**config.mk**
```make
export PLATFORM = ihp-sg13g2
export DESIGN_NAME = dmem_arbiter
export DESIGN_NICKNAME = d
export VERILOG_FILES = /design/src/rtl/dmem_arbiter.sv
export SDC_FILE = /design/constraint.sdc
export NUM_CORES = 1
export LEC_CHECK = 0
export ABC_AREA = 1
export BUFFER_PORTS_ARGS = -buffer_cell sg13g2_buf_2
export CAP_MARGIN = 20
export CORE_MARGIN = 20
export CORE_UTILIZATION = 30
export DETAILED_ROUTE_END_ITERATION = 12
export RECOVER_POWER = 100
export SETUP_SLACK_MARGIN = 0.1
export SYNTH_ARGS = -nofsm -noshare
export SYNTH_HDL_FRONTEND = slang
export SYNTH_SLANG_ARGS = --single-unit
```
**constraint.sdc**
```tcl
create_clock -name clk -period 1 [get_ports clk]
set_input_delay 0.3 -clock clk [delete_from_list [all_inputs] [get_ports clk]]
set_output_delay 0.3 -clock clk [all_outputs]
set_load 0.005 [all_outputs]
```
**src/rtl/dmem_arbiter.sv**
```systemverilog
// dmem_arbiter: shares one single-port, word-addressed data memory between the
// memory stage (M, port 0) and the loader/debug port (L, port 1). Every access
// runs IDLE -> ACCESS -> RESP. Out-of-range addresses never reach the memory
// and are reported as an error at ack time.
module dmem_arbiter #(
  parameter int DATA_W       = 64,
  parameter int DEPTH        = 2048,
  parameter int ADDR_W       = 11,
  parameter int STARVE_LIMIT = 4
) (
  input  logic              clk,
  input  logic              rst_n,
  input  logic              m_req,
  input  logic              m_we,
  input  logic [63:0]       m_addr,
  input  logic [DATA_W-1:0] m_wdata,
  output logic              m_ack,
  output logic [DATA_W-1:0] m_rdata,
  output logic              m_err,
  input  logic              l_req,
  input  logic              l_we,
  input  logic [63:0]       l_addr,
  input  logic [DATA_W-1:0] l_wdata,
  output logic              l_ack,
  output logic [DATA_W-1:0] l_rdata,
  output logic              l_err,
  output logic              mem_en,
  output logic              mem_we,
  output logic [ADDR_W-1:0] mem_addr,
  output logic [DATA_W-1:0] mem_wdata,
  input  logic [DATA_W-1:0] mem_rdata,
  output logic              busy,
  output logic              grant_id
);

  localparam logic [1:0] S_IDLE   = 2'd0;
  localparam logic [1:0] S_ACCESS = 2'd1;
  localparam logic [1:0] S_RESP   = 2'd2;

  localparam int               CNT_W      = $clog2(STARVE_LIMIT + 1);
  localparam logic [CNT_W-1:0] STARVE_MAX = CNT_W'(STARVE_LIMIT);

  logic [1:0]        state_q, state_d;
  logic [CNT_W-1:0]  starve_q, starve_d;
  logic              grant_q, grant_d;
  logic              we_q, we_d;
  logic [ADDR_W-1:0] addr_q, addr_d;
  logic [DATA_W-1:0] wdata_q, wdata_d;
  logic              err_q, err_d;

  logic              pick_l;
  logic              sel_we;
  logic [63:0]       sel_addr;
  logic [DATA_W-1:0] sel_wdata;
  logic              resp;
  logic              rd_ok;

  // Any address at or beyond DEPTH, including stray upper bits, is an error.
  function automatic logic addr_bad(input logic [63:0] a);
    return (a >= 64'(DEPTH));
  endfunction

  // Next-state logic: arbitrate and latch the winner's request only in IDLE.
  always_comb begin
    state_d   = state_q;
    starve_d  = starve_q;
    grant_d   = grant_q;
    we_d      = we_q;
    addr_d    = addr_q;
    wdata_d   = wdata_q;
    err_d     = err_q;
    pick_l    = 1'b0;
    sel_we    = m_we;
    sel_addr  = m_addr;
    sel_wdata = m_wdata;
    case (state_q)
      S_IDLE: begin
        if (m_req || l_req) begin
          // L wins when alone, or when it has lost STARVE_LIMIT times in a row.
          pick_l    = l_req && (!m_req || (starve_q == STARVE_MAX));
          sel_we    = pick_l ? l_we    : m_we;
          sel_addr  = pick_l ? l_addr  : m_addr;
          sel_wdata = pick_l ? l_wdata : m_wdata;
          state_d   = S_ACCESS;
          grant_d   = pick_l;
          we_d      = sel_we;
          addr_d    = sel_addr[ADDR_W-1:0];
          wdata_d   = sel_wdata;
          err_d     = addr_bad(sel_addr);
          if (pick_l) begin
            starve_d = '0;
          end else if (l_req && (starve_q != STARVE_MAX)) begin
            starve_d = starve_q + 1'b1;
          end
        end
      end
      S_ACCESS: begin
        state_d = S_RESP;
      end
      S_RESP: begin
        state_d = S_IDLE;
        grant_d = 1'b0;
      end
      default: begin
        state_d = S_IDLE;
        grant_d = 1'b0;
      end
    endcase
  end

  // State registers with synchronous active-low reset; everything clears so all outputs read 0.
  always_ff @(posedge clk) begin
    if (!rst_n) begin
      state_q  <= S_IDLE;
      starve_q <= '0;
      grant_q  <= 1'b0;
      we_q     <= 1'b0;
      addr_q   <= '0;
      wdata_q  <= '0;
      err_q    <= 1'b0;
    end else begin
      state_q  <= state_d;
      starve_q <= starve_d;
      grant_q  <= grant_d;
      we_q     <= we_d;
      addr_q   <= addr_d;
      wdata_q  <= wdata_d;
      err_q    <= err_d;
    end
  end

  // mem_en is gated with rst_n directly so a reset landing in ACCESS cannot commit a write.
  assign mem_en    = rst_n && (state_q == S_ACCESS) && !err_q;
  assign mem_we    = mem_en && we_q;
  assign mem_addr  = addr_q;
  assign mem_wdata = wdata_q;

  assign busy      = (state_q != S_IDLE);
  assign grant_id  = grant_q;

  // Response: only the winner sees ack; read data passes only for a legal read.
  assign resp    = (state_q == S_RESP);
  assign rd_ok   = resp && !we_q && !err_q;
  assign m_ack   = resp && !grant_q;
  assign l_ack   = resp && grant_q;
  assign m_err   = m_ack && err_q;
  assign l_err   = l_ack && err_q;
  assign m_rdata = (rd_ok && !grant_q) ? mem_rdata : '0;
  assign l_rdata = (rd_ok && grant_q)  ? mem_rdata : '0;

endmodule
```
* Word-level counts from Yosys, hierarchy flattened
Cells that the tools add are included.
** Word-level totals
- Input bits :: 326
- Flip-flop bits (word level) :: 83
- Output and inout bits :: 211
- Word-level logic and storage cells :: 51
** Cells by class
- $add $sub $neg :: 1
- Order comparisons :: 1
- Muxes and demuxes :: 11
- Bitwise gates (word level) :: 1
- Reduce and logical (&&, ||, !) cells :: 25
- Eq/ne operators :: 5
** Operators with widths (number)
- $mux W64 :: 4
- $ge A64 B12 Y1 const B :: 1
- $logic_and A1 B1 Y1 :: 13
- $mux W3 :: 2
- $logic_not A1 Y1 :: 4
- $pmux W2 S2 :: 1
- $reduce_and A2 Y1 :: 2
- $reduce_bool A2 Y1 :: 2
- $add A3 B1 Y3 const B :: 1
- $eq A3 B3 Y1 const B :: 1
- $ne A3 B3 Y1 const B :: 1
- $reduce_and A3 Y1 :: 1
- $eq A2 B1 Y1 const B :: 1
- $eq A2 B2 Y1 const B :: 1
- $logic_not A2 Y1 :: 1
- $logic_or A1 B1 Y1 :: 2
- $mux W1 :: 2
- $mux W2 :: 1
- $ne A2 B2 Y1 const B :: 1
- $pmux W1 S2 :: 1
- $not A1 Y1 :: 1

* Longest topological paths before layout
Gate-level depths: netlist of run 1.
- Word-level depth :: 5
- Depth in mapped cells :: 10
- Gate-level depth less buffers :: 8

* Worst setup path before layout of run 1
No wires, ideal clock.
- Kind :: reg2out
- Start :: register state_q[1]
- End :: output m_rdata[10]
- Buffers on the path :: 2
- Setup slack :: -0.014 ns
- Stages on the path, launching flop included :: 9
- Data arrival time :: 0.714 ns
- Data required time :: 0.700 ns
- Cells stage by stage :: dfrbpq_1 -> inv_1 -> nor2_2 -> inv_2 -> nor2_2 -> nand3_1 -> buf_4 -> buf_4 -> nor2_1
** On the way
- Cells in the longest elaborated chain, start to end :: 5
** Ends and longest elaborated chain
- start: declaration :: line 43 : logic [1:0] state_q, state_d;
- start signal: assignment :: line 122 : state_q <= state_d;
- $eq A2 B2 Y1 :: line 142 : assign resp = (state_q == S_RESP);
- $logic_and A1 B1 Y1 (2 in series) :: line 143 : assign rd_ok = resp && !we_q && !err_q;
- $logic_and A1 B1 Y1 :: line 148 : assign m_rdata = (rd_ok && !grant_q) ? mem_rdata : '0;
- $mux W64 :: line 148
- end: declaration :: line 18 : output logic [DATA_W-1:0] m_rdata,
No other way between the ends.

* Worst setup path in the final report of run 1
- Start :: register state_q[1]
- End :: output l_rdata[22]
** On the way
- Cells in the longest elaborated chain, start to end :: 5
** Ends and longest elaborated chain
- $eq A2 B2 Y1 :: line 142
- $logic_and A1 B1 Y1 (2 in series) :: line 143
- $logic_and A1 B1 Y1 :: line 149 : assign l_rdata = (rd_ok && grant_q) ? mem_rdata : '0;
- $mux W64 :: line 149
- end: declaration :: line 25 : output logic [DATA_W-1:0] l_rdata,
No other way between the ends.

==> out/metrics.cfg, run 1 <==
[floorplan]
start_util_pct = 30.9
die_h_um = 226
core_area_um2 = 33700
num_rows = 48
num_io_pins = 537
dieArea_um2 = 51200
nWellTaps = 0
chipWidth_um = 226

[place]
dpl_worst_slack_ns = -0.285
placed_cell_area_um2 = 17000
dpl.hpwl_um = 37600
io_buffers = 536
globalplace.congestion = 0.646

[synth]
synth_comb_area_leader = simple AND/OR/NAND/NOR gates
synth_xor_area_share_pct = 0
yosys_warnings = 1
syn_area_per_cell_um2 = 13.2
muxShareOfSynthArea_pct = 0
synth-compound-area-share_pct = 23.8
syn-cell-area_um2 = 10400
synth-simple-area-share_pct = 24.0
synth_seq_cells = 83
ys_types = 24
netlist_instances = 790
synth-seq-area-share_pct = 39.0

[power]
powerDensity_nw_per_um2 = 564
power.share.clock_pct = 31.0
peakVddDrop_mv = 7.96
p_comb_share_pct = 24.7
seq_power_share_pct = 44.3
p_sw_mw = 2.49
total_power_mw = 11.5
p_leak_nw = 1050
internal_power_mw = 9.02
p_sw_share_pct = 21.7

[clock_network]
clock_latency_ns = 0.30
cts_root_buf = buf_8
cts_sinks = 83
cts_tree = built
cts_buffer_depth = 2
hold_buffers = 0
path_clk_slew_ns = 0.03
cts_buffers = 17
h-tree-depth = 4

[timing]
relSlewSlack_pct = 92.7
setup_ws_ns = -0.568
slew_violations = 0
drv_fanout = 1
holdWs_ns = 0.173
fin_crit_sh_pct = 157
finClkSkew_ns = 0.0125
setup_viol = 217
hold_violations = 0
period_needed_ns = 1.57
worst_pin_slew_ns = 0.183
max_freq_mhz = 638
rsz0062_at_grt = true

[finish]
regArea_um2 = 4140
drive_gt1_share_pct = 56.9
nNetsFinal = 1905
diodes = 0
fillers = 1759
area_delta_synth_final_pct = 96.3
multi_input_area_um2 = 5580
final_area_um2 = 20400

[drt]
firstDrtPassIters = 6
detail_route.wl_per_cell_um = 29.1
vias_per_cell = 4.97
dr_wl_metal4_um = 1790
finalWirelength_um = 46300
vias = 7909
wl_metal2_um = 23000
metal3_length_um = 21600
initialDrtViolationCount = 456
antenna_left = 0
drc_errors = 0

[critical_path]
cp_slowest_cell = dfrbpq_2
cp_data_arrival_time_ns = 1.27
cp_cell_sequence = inv_2 > nor2_2 > inv_2 > nor2_2 > nand3_1 > buf_4 > buf_8 > buf_8 > nor2_1 > buf_2
critPathKind = reg2out
endpoint_kind = primary output
critPathLaunchType = flip-flop
critPathMaxFanout = 8
required_ns = 0.70
cp_slowest_stage_delay_ns = 0.19

[outcome]
violations = fanout limit, setup timing
outcome = finished, violations left

[worst_hold_path]
hp-class = in2reg

[global_route]
first_global_vias = 7864
grt_max_degree = 17
globalRouteOverflowTotal = 0
grt_usage_pct = 10.9
grt_pass1_wl_um = 61600
antenna_found_initial = 0

[run]
cap_violations = 0

## registers in the layout, summed over array words and instances, names as in the netlist
register / count
err_q: 1
grant_id: 1
mem_addr: 11
mem_wdata: 64
starve_q: 3
state_q: 2
we_q: 1
## cell families after synthesis
group / Yosys count
DFF: 83
and+or+nand+nor: 335
buffers and inverters: 134
other: 1
AOI/OAI and AO/OA: 237
## worst max-delay path, delay by kind of cell (launching register included)
kind / cells / cell delay [ns]
AND/OR/NAND/NOR: 4 / 0.29
buffers and inverters: 6 / 0.48
flip-flops: 1 / 0.19
## per-stage QoR
stage / std cells / utilization (%) / setup TNS [ns]
CTS: 1556 / 57.1 / -74.04
global placement: 1492 / 50.3 / -33.37
detailed placement: 1492 / 50.3 / -37.91
floorplan: 872 / - / 0
finish: 1590 / 60.7 / -76.10
global route: 1590 / 60.7 / -100.42
## power by group through the flow
stage | Sequential (mW) | Clock (mW) | Combinational, mW
2_1_floorplan | 5.07 | 0 | 0.920
3_3_place_gp | 5.08 | 0 | 2.08
3_5_place_dp | 5.09 | 0 | 2.10
4_1_cts | 5.05 | 3.64 | 2.50
5_1_grt | 5.13 | 3.80 | 3.05
6_report | 5.11 | 3.57 | 2.84
## placed cells by master (no fill, tap or decap), drive strengths merged
cell    synthesis  final
buf            57    762
inv            77     90
nor3            4      4
and2            1      1
tiehi           1     83
a21oi         157    157
nand3           7      7
nor2          201    201
nand2b          2      2
nor2b           5      5
o21ai          80     80
nand2         115    115
dfrbpq         83     83
## cell usage after synthesis (all sizes together)
cell type,n,area share (%)
nand3,7,0.61
a21oi,157,17
buf,57,8.7
nor3,4,0.35
nand2,115,8.1
inv,77,4.4
nand2b,2,0.17
nor2,201,14
o21ai,80,7.0
nor2b,5,0.47
and2,1,0.087
tiehi,1,0.070
dfrbpq,83,39
## area by class of cell
class | count | area share, %
sequential | 83 | 20.2
clock inverter | 13 | 0.346
tie | 83 | 2.95
multi-input combinational | 572 | 27.3
inverter | 77 | 2.36
clock buffer | 17 | 3.67
timing repair buffer | 745 | 43.2
## worst paths after layout
check                    from            end  slack (ns)  cells past startpoint
hold / removal    m_wdata[46]  mem_wdata[46]        0.17                      3
setup / recovery   state_q[1]    l_rdata[22]       -0.57                     10
hold reg to reg   starve_q[0]    starve_q[0]        0.30                      2
setup reg to reg   state_q[0]  mem_wdata[44]       -0.19                     11
## routing by layer
| metal | up-vias | share of wire, % | track usage (%) |
|---|---|---|---|
| Metal1 | 4101 | - | - |
| Metal2 | 3568 | 50 | 25.5 |
| Metal3 | 240 | 47 | 18.6 |
| Metal4 | 0 | 3.9 | 0.257 |
| Metal5 | - | 0 | 0 |
## repair_timing
action	4_1_cts	5_1_grt
resized for setup	167	159
pin swaps	19	17
endpoints found under the hold margin	0	0
endpoints found under the setup margin	244	287
setup buffers	34	34
No activity file was read; power rests on OpenSTA's default activity.
==> inputs of run 2 (changes only) <==
clock period = 1.35 ns   (was 1 ns; I/O delays follow)
==> run 2 against run 1 <==
Critical endpoint is now l_rdata[6]. Combinational power shrank 49%. Total power shrank 32%. Clock skew down 0.0097 ns. Sequential cell count did not move. Non-clock buffer count decreased by 96. Core utilization shrank 8.3 points. Worst setup slack better by 0.32 ns. Via count shrank 6.4%. Cell area decreased by 14%. The flow still finishes with violations (fanout limit, setup timing). Register-to-register slack gained 0.20 ns. Sequential power fell by 27%.
==> out/metrics.cfg, run 2 (synthesis gave the netlist of run 1 again) <==
[outcome]
outcome = finished, violations left
violations = fanout limit, setup timing

[critical_path]
cp.buffers_inverters = 6  ; unchanged
reg2reg_from = state_q[0]
required_ns = 0.95  ; +0.25 ns
reg2regPathDepth = 9  ; -2
critPathLaunchType = flip-flop
critPathKind = reg2out
cp_slowest_stage_delay_ns = 0.19  ; about the same
path_depth = 10  ; unchanged
critPathMaxFanout = 8  ; unchanged
endpoint_kind = primary output
critical-path-top-delay-family = buffers and inverters
setup.worst_path.start = state_q[1]
cp_data_arrival_time_ns = 1.20  ; -0.07 ns
cp_slowest_cell = dfrbpq_2
cp_cell_sequence = inv_2 > nor2_2 > inv_2 > nor2_2 > nand3_1 > buf_4 > buf_8 > buf_8 > nor2_1 > buf_2

[power]
seq_power_share_pct = 47.6  ; +3.3 points
p_sw_mw = 1.69  ; -32%
p_leak_nw = 1140  ; +8.4%
powerDensity_nw_per_um2 = 444  ; -21%
internal_power_mw = 6.15  ; -32%
peakVddDrop_mv = 7.81  ; -1.9%
p_comb_share_pct = 18.5  ; -6.2 points
p_sw_share_pct = 21.6  ; -0.071 points
power.share.clock_pct = 33.8  ; +2.8 points

[clock_network]
cts_tree = built
cts_buffers = 17  ; unchanged
cts_root_buf = buf_8
h-tree-depth = 4  ; unchanged
cts_sinks = 83  ; unchanged
hold_buffers = 0  ; unchanged
clock_latency_ns = 0.30  ; about the same
path_clk_slew_ns = 0.03  ; about the same
cts_buffer_depth = 2  ; unchanged

[finish]
multi_input_area_um2 = 5240  ; -6.1%
diodes = 0  ; unchanged
final_common_cell = buf_2
fin_util_pct = 52.3  ; -8.3 points
drive_gt1_share_pct = 46.1  ; -11 points
area_delta_synth_final_pct = 69.4
largest_register_ffs = 64  ; unchanged
fillers = 2018  ; +15%
nNetsFinal = 1809  ; -5.0%
regArea_um2 = 4070  ; -1.7%
layout_common_cells = buf_2 (471), buf_1 (126), nor2_1 (123)

[drt]
vias = 7402  ; -6.4%
detail_route.wl_per_cell_um = 29.1  ; -0.21%
drc_errors = 0  ; unchanged
finalWirelength_um = 43400  ; -6.2%
firstDrtPassIters = 5  ; -1
initialDrtViolationCount = 418  ; -8.3%
vias_per_cell = 4.95  ; -0.40%
antenna_left = 0  ; unchanged

[timing]
setup_ws_ns = -0.253  ; +0.315 ns
period_needed_ns = 1.60
holdWs_ns = 0.285  ; +0.112 ns
hold_violations = 0  ; unchanged
max_freq_mhz = 624
tns_ns = -26.39  ; +49.71 ns
worst_pin_slew_ns = 0.299  ; +0.116 ns
drv_fanout = 1  ; unchanged
relSlewSlack_pct = 88.1  ; -4.6 points
fin_crit_sh_pct = 119
slew_violations = 0  ; unchanged
finClkSkew_ns = 0.00274  ; -0.00973 ns
rsz0062_at_grt = true
setup_viol = 130  ; -40%

[floorplan]
dieArea_um2 = 51200  ; unchanged
core_area_um2 = 33700  ; unchanged
start_util_pct = 30.9  ; unchanged
num_rows = 48  ; unchanged
die_h_um = 226  ; unchanged
chipWidth_um = 226  ; unchanged
num_io_pins = 537  ; unchanged
nWellTaps = 0  ; unchanged

[global_route]
grt_max_degree = 17  ; unchanged
globalRouteOverflowTotal = 0  ; unchanged
antenna_found_initial = 0  ; unchanged
grt_pass1_wl_um = 59500  ; -3.4%
first_global_vias = 7406  ; -5.8%
grt_usage_pct = 10.7  ; -0.26 points

[place]
dpl.hpwl_um = 37600  ; +0.12%
globalplace.congestion = 0.680  ; +5.4%
io_buffers = 536  ; unchanged

[run]
cap_violations = 0  ; unchanged

[worst_hold_path]
min_from = m_wdata[60]
whs_path_depth = 3  ; unchanged
hp-class = in2reg

[run 2: power groups by stage]
| stage | combinational, mW | sequential, mW | clock (mW) |
|---|---|---|---|
| CTS | 1.47 | 3.74 | 2.72 |
| finish | 1.45 | 3.74 | 2.65 |
| detailed placement | 1.44 | 3.77 | 0 |
| global route | 1.59 | 3.76 | 2.82 |
| floorplan | 0.620 | 3.75 | 0 |
| global placement | 1.43 | 3.76 | 0 |
[run 2: final timing paths]
kind | end | slack [ns]
setup reg to reg | mem_wdata[12] | 0.01
hold reg to reg | starve_q[2] | 0.32
setup / recovery | l_rdata[6] | -0.25
hold / removal | mem_wdata[60] | 0.28
[run 2: worst min-delay path: cells and delay by family]
kind                   cells  cell delay (ns)
AND/OR/NAND/NOR            1             0.03
buffers and inverters      1             0.06
AO/OA/AOI/OAI              1             0.05
[run 2: metrics by stage]
step	setup WS [ns]	area, um^2	std cells	total power, mW
floorplan	0.151	11000	872	4.37
global placement	-0.0454	16100	1454	5.19
detailed placement	-0.0689	16100	1454	5.21
CTS	-0.224	17300	1490	7.93
global route	-0.354	17600	1494	8.17
finish	-0.253	17600	1494	7.84
[run 2: layout make-up]
class | instances | share of cell area [%]
multi-input cells | 572 | 29.7
inverters | 77 | 2.62
tie cells | 83 | 3.41
clock buffers | 17 | 4.25
repair buffers | 649 | 36.6
flip-flops and latches | 83 | 23.1
clock inverters | 13 | 0.401
[run 2: timing repair]
| action | 4_1_cts | 5_1_grt |
|---|---|---|
| endpoints found under the setup margin | 132 | 135 |
| setup buffers | 6 | 4 |
| cloned | 0 | 0 |
| gates resized for setup | 51 | 86 |
| pin swaps | 1 | 2 |
[run 2: routing by layer]
metal	vias up	track usage [%]	wire length, um	part of all wire, %
Metal5	-	0.0676	69	0.16
Metal2	3302	25.6	22100	51
Metal1	3904	-	-	-
Metal3	186	17.3	19900	46
Metal4	10	0.505	1420	3.3
==> inputs of run 3 (changes only) <==
SETUP_SLACK_MARGIN = 0.02   (was 0.1)
==> run 3 against run 2 <==
The run still ends with fanout limit, setup timing unresolved. First-iteration DRC count rose by 10%. Sequential share of layout area hardly changed. Total power is essentially flat. Non-clock buffer count unchanged. Maximum frequency fell by 0.17%. Largest power group unchanged. Clock skew barely moved. Worst setup slack got worse by 0.0027 ns. Sequential power hardly changed. Core utilization down 0.065 points.
==> out/metrics.cfg, run 3 (synthesis gave the netlist of run 1 again) <==
[floorplan]
core_area_um2 = 33700  ; unchanged
num_rows = 48  ; unchanged
dieArea_um2 = 51200  ; unchanged
num_io_pins = 537  ; unchanged
nWellTaps = 0  ; unchanged
chipWidth_um = 226  ; unchanged
die_h_um = 226  ; unchanged
start_util_pct = 30.9  ; unchanged

[power]
peakVddDrop_mv = 7.81  ; about the same
p_sw_mw = 1.69  ; about the same
seq_power_share_pct = 47.7  ; about the same
power.share.clock_pct = 33.9  ; about the same
p_leak_nw = 1140  ; about the same
internal_power_mw = 6.14  ; about the same
powerDensity_nw_per_um2 = 445  ; about the same
p_comb_share_pct = 18.4  ; about the same
p_sw_share_pct = 21.6  ; about the same

[clock_network]
h-tree-depth = 4  ; unchanged
cts_root_buf = buf_8
cts_tree = built
clock_latency_ns = 0.30  ; about the same
cts_buffer_depth = 2  ; unchanged
cts_buffers = 17  ; unchanged
cts_sinks = 83  ; unchanged
path_clk_slew_ns = 0.03  ; about the same

[drt]
firstDrtPassIters = 5  ; unchanged
drc_errors = 0  ; unchanged
dr_wl_metal4_um = 1400  ; -1.3%
finalWirelength_um = 43500  ; +0.17%
vias = 7382  ; -0.27%
top_layer = Metal5
initialDrtViolationCount = 461  ; +10%
metal3_length_um = 19800  ; -0.22%
vias_per_cell = 4.94  ; -0.27%
antenna_left = 0  ; unchanged
wl_metal2_um = 22200  ; +0.54%
detail_route.wl_per_cell_um = 29.1  ; +0.17%

[finish]
final_area_um2 = 17600  ; -0.12%
layout_common_cells = buf_2 (471), buf_1 (127), nor2_1 (124)
drive_gt1_share_pct = 45.9  ; -0.20 points
area_delta_synth_final_pct = 69.2
diodes = 0  ; unchanged
fin_util_pct = 52.3  ; -0.065 points
nNetsFinal = 1809  ; unchanged
largest_register_ffs = 64  ; unchanged
final_cell_count_no_fill = 1494  ; unchanged
final_common_cell = buf_2

[critical_path]
cp_slowest_cell = dfrbpq_2
required_ns = 0.95  ; about the same
critPathKind = reg2out
cp_data_arrival_time_ns = 1.20  ; about the same
critical-path-top-delay-family = buffers and inverters
reg2reg_from = state_q[0]
r2r-end = mem_wdata[12]
cp.buffers_inverters = 6  ; unchanged
critPathLaunchType = flip-flop
endpoint_kind = primary output
reg2regPathDepth = 9  ; unchanged
cp_slowest_stage_delay_ns = 0.19  ; about the same
critPathMaxFanout = 8  ; unchanged
cp_cell_sequence = inv_2 > nor2_2 > inv_2 > nor2_2 > nand3_1 > buf_4 > buf_8 > buf_8 > nor2_1 > buf_2
r2r_slack_ns = 0.04  ; +0.03 ns

[global_route]
first_global_vias = 7405  ; -0.014%
grt_max_degree = 17  ; unchanged
grt_usage_pct = 10.6  ; -0.015 points
grt_pass1_wl_um = 59400  ; -0.13%
antenna_found_initial = 0  ; unchanged
globalRouteOverflowTotal = 0  ; unchanged

[worst_hold_path]
whs_path_depth = 3  ; unchanged
whs_endpoint = mem_wdata[60]
hp-class = in2reg
min_from = m_wdata[60]

[outcome]
outcome = finished, violations left
violations = fanout limit, setup timing

[timing]
worst_pin_slew_ns = 0.299  ; +0.00000143 ns
setup_viol = 130  ; unchanged
hold_violations = 0  ; unchanged
relSlewSlack_pct = 88.1  ; unchanged
rsz0062_at_grt = true
drv_fanout = 1  ; unchanged
finClkSkew_ns = 0.00273  ; -0.00000763 ns
max_freq_mhz = 623  ; -0.17%
slew_violations = 0  ; unchanged
fin_crit_sh_pct = 119  ; +0.20 points
setup_ws_ns = -0.255  ; -0.00266 ns
period_needed_ns = 1.61  ; +0.00266 ns

[place]
io_buffers = 536  ; unchanged
dpl.hpwl_um = 37600  ; unchanged
dp_cells = 1454  ; unchanged
globalplace.congestion = 0.680  ; unchanged
placed_cell_area_um2 = 16100  ; unchanged

[run]
cap_violations = 0  ; unchanged

==> run 3: worst max path at each step <==
stage	startpoint	endpoint	cells past startpoint
floorplan	rst_n	mem_we	4
global placement	rst_n	mem_we	5
detailed placement	rst_n	mem_we	5
CTS	state_q[1]	l_rdata[24]	10
global route	state_q[1]	m_rdata[61]	10
finish	state_q[1]	l_rdata[6]	10
==> run 3: power groups by stage <==
| stage | Combinational (mW) | Clock, mW | Sequential (mW) |
|---|---|---|---|
| finish | 1.45 | 2.65 | 3.74 |
| global placement | 1.43 | 0 | 3.76 |
| CTS | 1.47 | 2.72 | 3.74 |
| floorplan | 0.620 | 0 | 3.75 |
| detailed placement | 1.44 | 0 | 3.77 |
| global route | 1.59 | 2.82 | 3.76 |
==> run 3: metal layers <==
layer	GRT usage, %	vias to the layer above
Metal5	0.0676	-
Metal4	0.505	10
Metal3	17.3	169
Metal2	25.6	3302
Metal1	-	3901
==> run 3: area by class of cell <==
class / count / area, um^2
Timing Repair Buffer: 649 / 6440
Tie cell: 83 / 602
Inverter: 77 / 461
Multi-Input combinational cell: 572 / 5230
Fill cell: 2025 / 16100
Clock inverter: 13 / 70.8
Clock buffer: 17 / 749
Sequential cell: 83 / 4070
==> run 3: stage by stage <==
stage / TNS [ns] / power, mW / setup WS, ns / hold WS [ns]
after floorplan: 0 / 4.37 / 0.151 / 0.284
after global placement: -0.0690 / 5.19 / -0.0454 / 0.310
after detailed placement: -0.121 / 5.21 / -0.0689 / 0.311
after CTS: -25.82 / 7.93 / -0.224 / 0.262
after global routing: -46.70 / 8.16 / -0.354 / 0.256
final: -26.49 / 7.83 / -0.255 / 0.285
==> run 3: worst register-to-register path, stage by stage (launching register included) <==
cell	delay (ns)
dfrbpq_1	0.19
buf_1	0.09
nor2_1	0.08
o21ai_1	0.06
buf_1	0.22
inv_2	0.15
buf_4	0.14
buf_4	0.11
o21ai_1	0.07
a21oi_2	0.08
==> run 3: repair_timing <==
| item | 4_1_cts | 5_1_grt |
|---|---|---|
| setup endpoints to repair | 130 | 132 |
| pin swaps | 1 | 2 |
| setup buffers | 6 | 4 |
| hold buffers | 0 | 0 |
| resized for setup | 50 | 84 |
| cloned | 0 | 0 |
| endpoints found under the hold margin | 0 | 0 |
